--- config.mk ---
export PLATFORM = ihp-sg13g2
export DESIGN_NAME = vote_tally
export DESIGN_NICKNAME = d
export VERILOG_FILES = /design/src/rtl/vote_pkg.sv /design/src/rtl/popcount.sv /design/src/rtl/vote_tally.sv
export SDC_FILE = /design/constraint.sdc
export NUM_CORES = 1
export LEC_CHECK = 0
export BUFFER_PORTS_ARGS = -buffer_cell sg13g2_buf_4
export CAP_MARGIN = 20
export CORE_MARGIN = 20
export CORE_UTILIZATION = 45
export DETAILED_ROUTE_END_ITERATION = 7
export PLACE_DENSITY = 0.66
export SLEW_MARGIN = 20
export SYNTH_ARGS = -nofsm -noshare
export SYNTH_HDL_FRONTEND = slang
export SYNTH_SLANG_ARGS = --single-unit
--- constraint.sdc ---
create_clock -name clk -period 2.1 [get_ports clk]
set_input_delay 0.105 -clock clk [delete_from_list [all_inputs] [get_ports clk]]
set_output_delay 0.105 -clock clk [all_outputs]
set_load 0.02 [all_outputs]
--- src/rtl/vote_pkg.sv ---
// Shared types and helpers for the vote tally block.
package vote_pkg;

   typedef enum logic [1:0] {IDLE, OPEN, DONE} vote_state_t;

   // Bits needed to hold a count from 0 to n inclusive.
   function automatic int cnt_w(input int n);
      return $clog2(n + 1);
   endfunction

endpackage

--- src/rtl/popcount.sv ---
// Combinational one-count of a W-bit vector.
module popcount
   import vote_pkg::*;
#(
   parameter int W = 4
) (
   input  logic [W-1:0]          vec_i,
   output logic [cnt_w(W)-1:0]   cnt_o
);

   localparam int CW = cnt_w(W);

   always_comb begin
      cnt_o = '0;
      for (int i = 0; i < W; i++) begin
         cnt_o = cnt_o + CW'(vec_i[i]);
      end
   end

endmodule

--- src/rtl/vote_tally.sv ---
// Voting session controller: one vote per voter, popcount tally, and held
// result flags after close by all-voted, explicit close or timeout.
module vote_tally
   import vote_pkg::*;
#(
   parameter int N_VOTERS = 4,
   parameter int THRESH   = N_VOTERS / 2 + 1,
   parameter int TIMEOUT  = 16
) (
   input  logic                         clk,
   input  logic                         rst,
   input  logic                         start,
   input  logic                         close,
   input  logic [N_VOTERS-1:0]          vote_valid,
   input  logic [N_VOTERS-1:0]          vote_val,
   output logic                         busy,
   output logic                         done,
   output logic [cnt_w(N_VOTERS)-1:0]   yes_cnt,
   output logic [cnt_w(N_VOTERS)-1:0]   no_cnt,
   output logic                         majority,
   output logic                         pass,
   output logic                         tie,
   output logic                         timed_out
);

   localparam int CW = cnt_w(N_VOTERS);
   localparam int TW = (TIMEOUT > 1) ? $clog2(TIMEOUT) : 1;
   localparam logic [TW-1:0] TLAST = TW'((TIMEOUT > 0) ? TIMEOUT - 1 : 0);

   vote_state_t          state_q;
   logic [N_VOTERS-1:0]  voted_q, voted_d;
   logic [N_VOTERS-1:0]  accepted, yes_vec, no_vec;
   logic [CW-1:0]        yes_q, yes_d, no_q, no_d, yes_add, no_add;
   logic [TW-1:0]        timer_q;
   logic                 timed_out_q;
   logic                 all_voted, time_hit;

   // Only first votes in an open session reach the counters.
   assign accepted = (state_q == OPEN) ? (vote_valid & ~voted_q) : '0;
   assign yes_vec  = accepted & vote_val;
   assign no_vec   = accepted & ~vote_val;

   popcount #(.W(N_VOTERS)) u_pc_yes (.vec_i(yes_vec), .cnt_o(yes_add));
   popcount #(.W(N_VOTERS)) u_pc_no  (.vec_i(no_vec),  .cnt_o(no_add));

   assign voted_d   = voted_q | accepted;
   assign yes_d     = yes_q + yes_add;
   assign no_d      = no_q + no_add;
   assign all_voted = &voted_d;
   assign time_hit  = (TIMEOUT != 0) && (timer_q == TLAST);

   always_ff @(posedge clk or posedge rst) begin
      if (rst) begin
         state_q     <= IDLE;
         voted_q     <= '0;
         yes_q       <= '0;
         no_q        <= '0;
         timer_q     <= '0;
         timed_out_q <= 1'b0;
      end else begin
         unique case (state_q)
            IDLE, DONE: begin
               if (start) begin
                  state_q     <= OPEN;
                  voted_q     <= '0;
                  yes_q       <= '0;
                  no_q        <= '0;
                  timer_q     <= '0;
                  timed_out_q <= 1'b0;
               end
            end
            OPEN: begin
               voted_q <= voted_d;
               yes_q   <= yes_d;
               no_q    <= no_d;
               timer_q <= timer_q + 1'b1;
               // Exit-cycle votes are already folded into the _d values.
               if (all_voted || close) begin
                  state_q <= DONE;
               end else if (time_hit) begin
                  state_q     <= DONE;
                  timed_out_q <= 1'b1;
               end
            end
            default: state_q <= IDLE;
         endcase
      end
   end

   assign busy      = (state_q == OPEN);
   assign done      = (state_q == DONE);
   assign yes_cnt   = yes_q;
   assign no_cnt    = no_q;
   assign timed_out = timed_out_q;
   assign majority  = done && (yes_q > no_q);
   assign pass      = done && (int'(yes_q) >= THRESH);
   assign tie       = done && (yes_q == no_q);

endmodule

Yosys cells after proc, flatten, opt, wreduce, memory -nomap -nowiden:

Index checks and enable logic that the tools add are counted.

* output and inout bits: 12
* register bits: 17
* word-level logic and storage cells: 57

* reduce and logical (&&, ||, !) cells: 11
* add/sub/neg operators: 9
* eq/ne operators: 8
* multiplexer cells: 15
* order comparisons: 2
* bitwise gates (word level): 6

Operators with widths (count)
* 4-bit one-hot mux with 2 select lines: 2
* 3-bit by 1-bit adder with 3-bit output: 4
* 4-bit AND: 3
* 3-bit one-hot mux with 2 select lines: 2
* 4-bit 2-to-1 mux: 2
* 4-bit inverter: 2
* 4-bit AND reduction: 2
* 3-bit adder: 2
* 2-bit 2-to-1 mux: 3
* 1-bit by 1-bit adder with 2-bit output: 2
* 4-bit by 1-bit adder with 4-bit output, second input constant: 1
* 4-bit == test, second input constant: 1
* 2-bit != test, second input constant: 2
* 4-bit OR: 1
* 2-bit one-hot mux with 2 select lines: 1
* 2-bit AND reduction: 2
* 3-bit == test: 1
* 3-bit by 2-bit greater-or-equal comparator with 1-bit output, second input constant: 1
* 3-bit > comparator: 1
* 1-bit logical AND: 3
* 1-bit 2-to-1 mux: 3
* 3-bit 2-to-1 mux: 1
* 3-bit by 1-bit != test with 1-bit output, second input constant: 1
* 2-bit by 1-bit == test with 1-bit output, second input constant: 1
* 7 further kinds: 7

Longest topological paths before layout:

Gate-level depths: netlist of the first run.

* depth in word-level cells: 9
* gate-level depth with buffers: 9
* gate-level depth less buffers: 8

By module:

From an unflattened synthesis of the first run, not the netlist that was laid out.

* cells, all modules: 146
* area, all modules: 2086.4 um^2

Modules (own cells, without submodules)
* vote_tally: cells each 128, instances 1, area an instance 1865.0 um^2
* popcount: cells each 9, instances 2, area an instance 110.7 um^2

Worst setup path before layout of the first run:

No wires, ideal clock.

* kind: register to register
* start point: reg state_q[1]
* end point: reg yes_q[0], in the netlist yes_cnt[0]
* setup slack: 0.922 ns
* arrival: 1.058 ns
* library setup time: 0.119 ns
* buffers on the path: 1
* clock period less this slack: 1.178 ns
* stages on the path, launching flop included: 9
* data required time: 1.981 ns
* path through: dfrbpq_1 nand2b_2 inv_2 buf_8 nand3_1 xnor2_1 xor2_1 mux2_1 a21o_1

* word-level cells in the longest chain between the ends: 8
* elaborated cells between the ends (all ways): 14
* those cells by class: add/sub (4); eq/ne (3); mux (2); bitwise (1); reduce/logical (4)

Ends and longest elaborated chain
* start: declaration: RTL line vote_tally.sv:30 `vote_state_t state_q;`
* start signal: assignment: RTL line vote_tally.sv:54 `state_q <= IDLE;`
* start signal: assignment: RTL line vote_tally.sv:64 `state_q <= OPEN;`
* start signal: assignment: RTL line vote_tally.sv:79 `state_q <= DONE;`
* 2-bit by 1-bit == test with 1-bit output: RTL line vote_tally.sv:39, vote_tally.sv:61
* 4-bit 2-to-1 mux: RTL line vote_tally.sv:39 `assign accepted = (state_q == OPEN) ? (vote_valid & ~voted_q) : '0;`
* 4-bit AND: RTL line vote_tally.sv:40 `assign yes_vec = accepted & vote_val;`
* 1-bit by 1-bit adder with 2-bit output: RTL line popcount.sv:16 `cnt_o = cnt_o + CW'(vec_i[i]);`
* 3-bit by 1-bit adder with 3-bit output (2 in a row): RTL line popcount.sv:16
* 3-bit adder: RTL line vote_tally.sv:47 `assign yes_d = yes_q + yes_add;`
* 3-bit one-hot mux with 2 select lines: RTL line vote_tally.sv:61 `unique case (state_q)`
* end signal: assignment: RTL line vote_tally.sv:74 `yes_q <= yes_d;`
* end: declaration: RTL line vote_tally.sv:33 `logic [CW-1:0] yes_q, yes_d, no_q, no_d, yes_add, no_add;`

Several ways; a longest one is shown, not always the timed one.
A chain may end at the register's enable or synchronous reset.

Final worst setup path of the first run:

* start point: reg state_q[1]
* end point: reg no_q[0], in the netlist no_cnt[0]

* word-level cells in the longest chain between the ends: 8
* elaborated cells between the ends (all ways): 14
* those cells by class: add/sub (4); eq/ne (3); mux (2); bitwise (1); reduce/logical (4)

Ends and longest elaborated chain
* 2-bit by 1-bit == test with 1-bit output: RTL line vote_tally.sv:39, vote_tally.sv:61
* 4-bit 2-to-1 mux: RTL line vote_tally.sv:39
* 4-bit AND: RTL line vote_tally.sv:41 `assign no_vec = accepted & ~vote_val;`
* 1-bit by 1-bit adder with 2-bit output: RTL line popcount.sv:16
* 3-bit by 1-bit adder with 3-bit output (2 in a row): RTL line popcount.sv:16
* 3-bit adder: RTL line vote_tally.sv:48 `assign no_d = no_q + no_add;`
* 3-bit one-hot mux with 2 select lines: RTL line vote_tally.sv:61
* end signal: assignment: RTL line vote_tally.sv:75 `no_q <= no_d;`
* end: declaration: RTL line vote_tally.sv:33

Several ways; a longest one is shown, not always the timed one.

==> results.cfg, run 1 <==
[status]
run_status = finished clean

[synth]
synth_top_area_cell = dfrbpq_1
synth_commonest_cells = 22 x nor2_1, 21 x o21ai_1, 17 x dfrbpq_1
synth_ff_type = dfrbpq_1
yosys_warnings = 1
synthTopCellsByArea = dfrbpq_1 35%, o21ai_1 8.1%, nor2_1 6.8%
ys_ff_latch = 17
syn-num-nets = 194
avgSynthCellArea_um2 = 13.0
ys_seq_area_share_pct = 35.3
syn-cell-area_um2 = 2360
yosysMostFrequentCell = nor2_1
yosys.cell_types.count = 30
yosysTopAreaCellShare_pct = 35.3
syn_inst = 182

[route]
top_layer = Metal5
metal2_length_um = 2630
wl_per_cell_um = 22.5
drc = 0
metal3_length_um = 2050
vias = 1372
ant_nets = 0
wirelength_um = 4820
avgViaCountPerCell = 6.41
drt-pass1-iter-count = 4
wl_metal4_um = 135
drt_iter0_drc = 105

[clocking]
postCtsSetupBuffers = 0
cts_inserted_buffers = 5
cts_resized = 0
cts_hold_buf = 0
clockBufferDepth = 2
htree_levels = 2
clk_pin_slew_ns = 0.04
insertion_delay_ns = 0.18
root_buffer = buf_4
cts_tree = built
clock_sinks = 17

[critical_path]
worstPathMaxFanout = 8
crit_slowest_cell = dfrbpq_1
arrival_ns = 1.54
cp-start-kind = register
critical_path.endpoint_type = register
cp_num_buf_inv = 2
worstSetupPathType = register to register
cp_cell_sequence = nand2b_2, inv_2, buf_1, and3_2, xnor2_1, xnor2_1, xor2_1, nand3_1, nand4_1
cpMostUsedCell = xnor2_1
required_ns = 2.16
critPathMaxStageDelay_ns = 0.21
critPathTopFamily = simple AND/OR/NAND/NOR gates

[die]
fp.dieH_um = 112
core_um2 = 4900
io_pins = 24
initial_utilization_pct = 48.2
row_count = 18
die-area_um2 = 12600
die_w_um = 112
taps = 0

[timing]
hold_viol_final = 0
drv_fanout = 0
max_slew_margin_pct = 86.7
final_max_slew_viol_count = 0
clock_skew_ns = 0.00221
setup_viol_count_final = 0
fin_setup_tns_ns = 0
max_freq_ghz = 0.678
worstMarginPinSlew_ns = 0.332
final.setup.worst_slack_ns = 0.625
period_share_pct = 70.2
rsz0062_at_grt = false
min_period_ns = 1.47

[global_routing]
grt_max_degree = 9
grt_usage_pct = 5.53
grt_pass1_wl_um = 7800
grt_pass1_vias = 1306
antenna_found_initial = 0
overflow = 0

[layout]
diodes = 0
multiInputGateArea_um2 = 1380
drive_above_1_share_pct = 15.0
design_area_um2 = 2770
layoutNonFillerInstCount = 214
area_growth_pct = 17.4
seq_area_um2 = 833
fill_cells = 296
nNetsFinal = 225

[min_path]
min_path_type = input pin to register

[place]
placed_area_um2 = 2690
io_buffers = 23
place_congestion = 0.494
pre_cts_slack_ns = 0.649
dp.cells = 206
dp_hpwl_um = 3860

[power]
powerDensity_nw_per_um2 = 531
leakage_nw = 143
irDropWorstVdd_mv = 6.55
finalPower_mw = 1.47

[job]
maxCapViolCount = 0
## worst reg2reg max path: stages (launching register included)
cell      delay [ns]
dfrbpq_1        0.21
nand2b_2        0.17
inv_2           0.08
buf_1           0.17
and3_2          0.19
xnor2_1         0.10
xnor2_1         0.15
xor2_1          0.14
nand3_1         0.09
nand4_1         0.06
## registers in the layout, indices dropped and copies added, names as in the netlist
register and cells:
yes_cnt 3, voted_q 4, no_cnt 3, state_q 2, timer_q 4, timed_out 1
## area by class of cell
cell class,instances,share of cell area (%)
flip-flops and latches,17,30.0
clock buffers,5,2.62
multi-input cells,143,49.6
clock inverters,3,0.589
repair buffers,31,14.1
inverters,15,3.01
## metal layers
metal   track usage (%)  vias up
Metal2             14.8      634
Metal3             8.19       31
Metal1                -      705
Metal4                0        2
Metal5                0        -
## logic make-up (layout without fill, tap and decap cells)
kind of cell	Yosys count	count (layout)	share of synthesized area (%)
multiplexers	2	2	1.54
buffers and inverters	22	54	6.45
AND/OR/NAND/NOR	87	87	32.9
XOR/XNOR	9	9	5.53
flip-flops	17	17	35.3
AO/OA/AOI/OAI	45	45	18.3
## path summary, 6_finish.rpt
kind,startpoint,end,slack [ns],depth (start not counted)
max,state_q[1]$_DFFE_PP0P_,no_cnt[0]$_DFFE_PP0P_,0.63,9
min,start,voted_q[0]$_DFFE_PP0P_,0.09,2
max reg2reg,state_q[1]$_DFFE_PP0P_,no_cnt[0]$_DFFE_PP0P_,0.63,9
min reg2reg,timer_q[2]$_DFFE_PP0P_,timer_q[2]$_DFFE_PP0P_,0.30,1
max in group asynchronous,rst,voted_q[1]$_DFFE_PP0P_,1.62,3
min in group asynchronous,rst,timer_q[0]$_DFFE_PP0P_,0.19,2
## power by group
group | switching, mW | internal (mW)
Combinational | 0.329 | 0.263
Clock | 0.0786 | 0.0917
Sequential | 0.105 | 0.605
Total | 0.513 | 0.960
## per-stage QoR
step	util, %	hold slack (ns)
floorplan	-	0.179
global placement	54.8	0.282
detailed placement	54.8	0.280
CTS	56.6	0.0783
global route	56.6	0.0883
finish	56.6	0.0863
## cell usage in the layout, fill, tap and decap left out, drive strengths merged
cell     n
buf     36
nor2    22
o21ai   21
inv     18
dfrbpq  17
nand2   15
a21oi   14
nand3    9
nor2b    8
a22oi    7
nand4    6
nand2b   6
nor3     6
xor2     5
nand3b   4
xnor2    4
nor4     3
and2     3
mux2     2
or2      2
a21o     2
and3     2
or3      1
a221oi   1
(Power assumes the default switching activity.)
==> run 2: changes to the inputs <==
ABC_AREA = 1   (was default)
PLACE_DENSITY = 0.7   (was 0.66)
clock period = 1.23 ns   (was 2.1 ns; I/O delays follow)
==> results.cfg, run 2 <==
[power]
powerDensity_nw_per_um2 = 817
irDropWorstVdd_mv = 10.7
finalPower_mw = 2.44
leakage_nw = 102

[layout]
reg_top3 = timer_q (4), voted_q (4)
layoutNonFillerInstCount = 251
area_growth_pct = 43.4
drive_above_1_share_pct = 28.3
layout_commonest_cell = buf_1
diodes = 0
final_cell_mix = 43 x buf_1, 28 x inv_1, 26 x nand2_1
nNetsFinal = 262
fill_cells = 222

[synth]
yosysTopAreaCellShare_pct = 39.9
yosysMostFrequentCell = nand2_1
synthTopCellsByArea = dfrbpq_1 40%, nand2_1 13%, inv_1 7.6%
synth_ff_type = dfrbpq_1
ys_seq_area_share_pct = 39.9
syn_inst = 169
syn-num-nets = 181
synth_top_area_cell = dfrbpq_1
yosys_warnings = 1
syn-cell-area_um2 = 2090
avgSynthCellArea_um2 = 12.3
yosys.cell_types.count = 20
ys_ff_latch = 17
synth_commonest_cells = 37 x nand2_1, 29 x inv_1, 17 x dfrbpq_1

[die]
die-area_um2 = 11700
taps = 0
fp.dieH_um = 108
io_pins = 24
initial_utilization_pct = 48.0
core_um2 = 4350
die_w_um = 108
row_count = 17

[critical_path]
worstPathMaxFanout = 3
cp-start-kind = register
critical_path.endpoint_type = register
reg2reg_depth = 12
r2r-start = state_q[1]$_DFFE_PP0P_
r2r_setup_slack_ns = -0.25
r2r-end = no_cnt[1]$_DFFE_PP0P_
required_ns = 1.31
worstSetupPathType = register to register
arrival_ns = 1.56

[min_path]
min_path_type = input pin to register
hold_start = start
hold_depth = 2
whs_endpoint = state_q[1]$_DFFE_PP0P_

[place]
dp_hpwl_um = 4090
place_congestion = 0.480
dp.cells = 223
io_buffers = 23

[timing]
max_slew_margin_pct = 90.4
worstMarginPinSlew_ns = 0.240
final_max_slew_viol_count = 0
setup_viol_count_final = 9
final.setup.worst_slack_ns = -0.249
period_share_pct = 120
whs_ns = 0.0242
min_period_ns = 1.48
drv_fanout = 0
hold_viol_final = 0
max_freq_ghz = 0.676
rsz0062_at_grt = true
clock_skew_ns = 0.00486

[global_routing]
grt_pass1_vias = 1324
grt_util_metal4_pct = 0.529
grt_usage_pct = 6.56
antenna_found_initial = 0
grt_max_degree = 9
grt_use_metal3_pct = 7.56
grt_pass1_wl_um = 8630
grt_busiest_layer = Metal2
use_metal2_pct = 20.0
overflow = 0

[clocking]
clk_pin_slew_ns = 0.06
cts_tree = built
root_buffer = buf_2
htree_levels = 2
cts_inserted_buffers = 5
clock_sinks = 17
insertion_delay_ns = 0.19
clockBufferDepth = 2

[status]
violations = negative setup slack
run_status = finished, violations left

[route]
drc = 0
wl_per_cell_um = 21.6
wirelength_um = 5410
vias = 1457
ant_nets = 0
drt-pass1-iter-count = 4
drt_iter0_drc = 132
avgViaCountPerCell = 5.80

[job]
maxCapViolCount = 0
## run 2: layout make-up
class | instances | area, um^2 | share of cell area (%)
multi-input combinational | 120 | 1180 | 39.3
sequential | 17 | 836 | 28.0
timing repair buffer | 75 | 738 | 24.7
inverter | 31 | 180 | 6.00
clock buffer | 5 | 45.4 | 1.52
clock inverter | 3 | 16.3 | 0.546
## run 2: repair_timing
| action | CTS | global route |
|---|---|---|
| setup buffers | 12 | 31 |
| endpoints found under the setup margin | 10 | 14 |
| hold buffers | 0 | 0 |
| gates resized for setup | 10 | 20 |
| pin swaps | 19 | 13 |
## run 2: logic make-up after synthesis
family | synth area share, %
compound gates | 12.8
simple gates | 34.4
buf+inv | 8.70
flops | 39.9
xor+xnor | 4.17
## run 2: critical path, cell delays in order (launching register included)
cell      delay (ns)
dfrbpq_2        0.21
inv_2           0.04
nand3_1         0.15
buf_1           0.12
nor3_2          0.11
nand2_1         0.09
nand3_1         0.10
a21oi_2         0.09
xnor2_1         0.13
buf_1           0.10
buf_1           0.07
o21ai_1         0.10
o21ai_1         0.05
## run 2: worst max path at each step
stage	startpoint	endpoint	slack (ns)
final	state_q[1]$_DFFE_PP0P_	no_cnt[1]$_DFFE_PP0P_	-0.25
after floorplan	state_q[0]$_DFFE_PP0P_	no_cnt[2]$_DFFE_PP0P_	-0.02
after global routing	state_q[0]$_DFFE_PP0P_	no_cnt[1]$_DFFE_PP0P_	-0.40
after CTS	state_q[1]$_DFFE_PP0P_	no_cnt[2]$_DFFE_PP0P_	-0.18
after global placement	state_q[1]$_DFFE_PP0P_	no_cnt[2]$_DFFE_PP0P_	-0.10
after detailed placement	state_q[1]$_DFFE_PP0P_	no_cnt[2]$_DFFE_PP0P_	-0.23
## run 2: metal layers
| layer | share of wire (%) | wire, um | vias to the layer above |
|---|---|---|---|
| Metal4 | 8.9 | 481 | 0 |
| Metal2 | 57 | 3100 | 651 |
| Metal5 | 0 | 0 | - |
| Metal3 | 34 | 1830 | 81 |
| Metal1 | - | - | 725 |
## run 2: metrics by stage
stage	util [%]	area (um^2)	setup WS (ns)	setup TNS (ns)
after floorplan	-	2110	-0.0240	-0.0388
after global placement	61.5	2670	-0.104	-0.357
final	68.8	2990	-0.249	-1.42
after global routing	68.8	2990	-0.396	-2.49
after CTS	65.9	2870	-0.180	-0.702
after detailed placement	61.5	2670	-0.233	-1.14
## run 2: power breakdown
group	switching (mW)	internal, mW	total [mW]
combinational	0.627	0.470	1.10
clock	0.137	0.0883	0.225
sequential	0.112	1.01	1.12
total	0.876	1.57	2.44
==> run 3: changes to the inputs <==
GPL_TIMING_DRIVEN = 0   (was default)
MAX_ROUTING_LAYER = Metal4   (was default)
==> results.cfg, run 3 (synthesis gave the netlist of run 2 again) <==
[status]
run_status = finished, violations left
violations = negative setup slack

[timing]
worstMarginPinSlew_ns = 0.334
setup_viol_count_final = 6
clock_skew_ns = 0.00778
rsz0062_at_grt = true
max_slew_margin_pct = 86.7
drv_fanout = 0
fin_setup_tns_ns = -0.915
min_period_ns = 1.45
final.setup.worst_slack_ns = -0.221
max_freq_ghz = 0.689
hold_viol_final = 0
final_max_slew_viol_count = 0
period_share_pct = 118

[clocking]
cts_inserted_buffers = 5
insertion_delay_ns = 0.19
root_buffer = buf_2
htree_levels = 2
clockBufferDepth = 2
clock_sinks = 17
cts_tree = built
clk_pin_slew_ns = 0.06

[layout]
area_growth_pct = 35.1
diodes = 0
fin_util_pct = 64.8
final_cell_mix = 30 x inv_1, 28 x nand2_1, 24 x buf_4
reg_top3 = timer_q (4), voted_q (4)
design_area_um2 = 2820
drive_above_1_share_pct = 30.9
fill_cells = 238
nNetsFinal = 231
layout_commonest_cell = inv_1

[global_routing]
antenna_found_initial = 0
grt_usage_pct = 8.25
overflow = 0
grt_max_degree = 9
grt_pass1_wl_um = 7700
grt_pass1_vias = 1255

[route]
wl_per_cell_um = 22.4
top_layer = Metal4
vias = 1335
drt_iter0_drc = 127
metal3_length_um = 1770
metal2_length_um = 2890
ant_nets = 0
avgViaCountPerCell = 6.07
wirelength_um = 4930
drt-pass1-iter-count = 4
wl_metal4_um = 267
drc = 0

[die]
core_um2 = 4350
taps = 0
initial_utilization_pct = 48.0
io_pins = 24
die-area_um2 = 11700
row_count = 17
fp.dieH_um = 108
die_w_um = 108

[min_path]
min_path_type = input pin to register

[critical_path]
required_ns = 1.31
critical_path.endpoint_type = register
worstSetupPathType = register to register
critPathMaxStageDelay_ns = 0.22
arrival_ns = 1.54
cp-start-kind = register
cpMostUsedCell = nand2_2
cp_cell_sequence = inv_4, nand3_1, nor3_2, buf_1, nand2_1, nand3_1, nand2_1, nand2_2, nand2_2, nor2b_2, nand2_2, nand2_2, nand2_2, nand3_1, nand2_1
crit_slowest_cell = dfrbpq_2
worstPathMaxFanout = 4

[place]
io_buffers = 23
place_congestion = 0.593
dp_hpwl_um = 3650
placed_area_um2 = 2480

[power]
irDropWorstVdd_mv = 9.49
leakage_nw = 113
powerDensity_nw_per_um2 = 849

[job]
maxCapViolCount = 0
==> run 3: cell count changes in the layout (fill, tap and decap cells not counted), sizes merged <==
cell | previous run | this run
dlygate4sd3 | 0 | 1
buf | 80 | 48
==> run 3: through the flow <==
stage	power (mW)	std cells	hold slack, ns	setup slack, ns
after floorplan	1.63	169	0.143	-0.0240
after global placement	1.91	192	0.219	-0.179
after detailed placement	1.96	197	0.223	-0.303
after CTS	2.28	214	0.00897	-0.168
after global routing	2.54	220	0.0529	-0.360
final	2.39	220	0.0808	-0.221
==> run 3: final cells by class <==
cell class / count / area [um^2] / share of cell area, %
plain buffers: 1 / 9.07 / 0.322
clock inverters: 3 / 16.3 / 0.579
repair buffers: 43 / 550 / 19.5
clock buffers: 5 / 45.4 / 1.61
multi-input cells: 120 / 1180 / 42.0
flip-flops and latches: 17 / 836 / 29.7
inverters: 31 / 180 / 6.37
==> run 3: path summary, 6_finish.rpt <==
check                                       startpoint                     end  slack [ns]  depth (start not counted)
worst max register to register  state_q[1]$_DFFE_PP0P_   no_cnt[2]$_DFFE_PP0P_       -0.22                         15
worst min register to register  timer_q[2]$_DFFE_PP0P_  timer_q[2]$_DFFE_PP0P_        0.30                          2
worst min-delay path                     vote_valid[3]  voted_q[3]$_DFFE_PP0P_        0.08                          3
worst max-delay path            state_q[1]$_DFFE_PP0P_   no_cnt[2]$_DFFE_PP0P_       -0.22                         15
max in group asynchronous                          rst  timer_q[1]$_DFFE_PP0P_        0.49                          4
min in group asynchronous                          rst  yes_cnt[2]$_DFFE_PP0P_        0.14                          2
==> run 3: repair_timing <==
item | in CTS | in global routing
hold buffers | 0 | 1
pin swaps | 12 | 12
setup buffers | 9 | 5
resized for setup | 17 | 16
hold endpoints to repair | 0 | 1
endpoints found under the setup margin | 8 | 9
==> run 3: routing by layer <==
metal / up-vias / GRT usage [%]
Metal1: 663 / -
Metal2: 618 / 17.2
Metal5: - / -
Metal4: 0 / 0.0814
Metal3: 54 / 7.71
==> run 3: report_power, final <==
| group | total, mW | switching [mW] | internal, mW |
|---|---|---|---|
| clock network | 0.219 | 0.131 | 0.0881 |
| registers | 1.14 | 0.130 | 1.01 |
| logic | 1.03 | 0.589 | 0.445 |
==> run 3: critical path: cells and delay by family (launching register included) <==
family / cells / cell delay, ns
and+or+nand+nor: 13 / 0.99
DFF: 1 / 0.22
buffers and inverters: 2 / 0.13
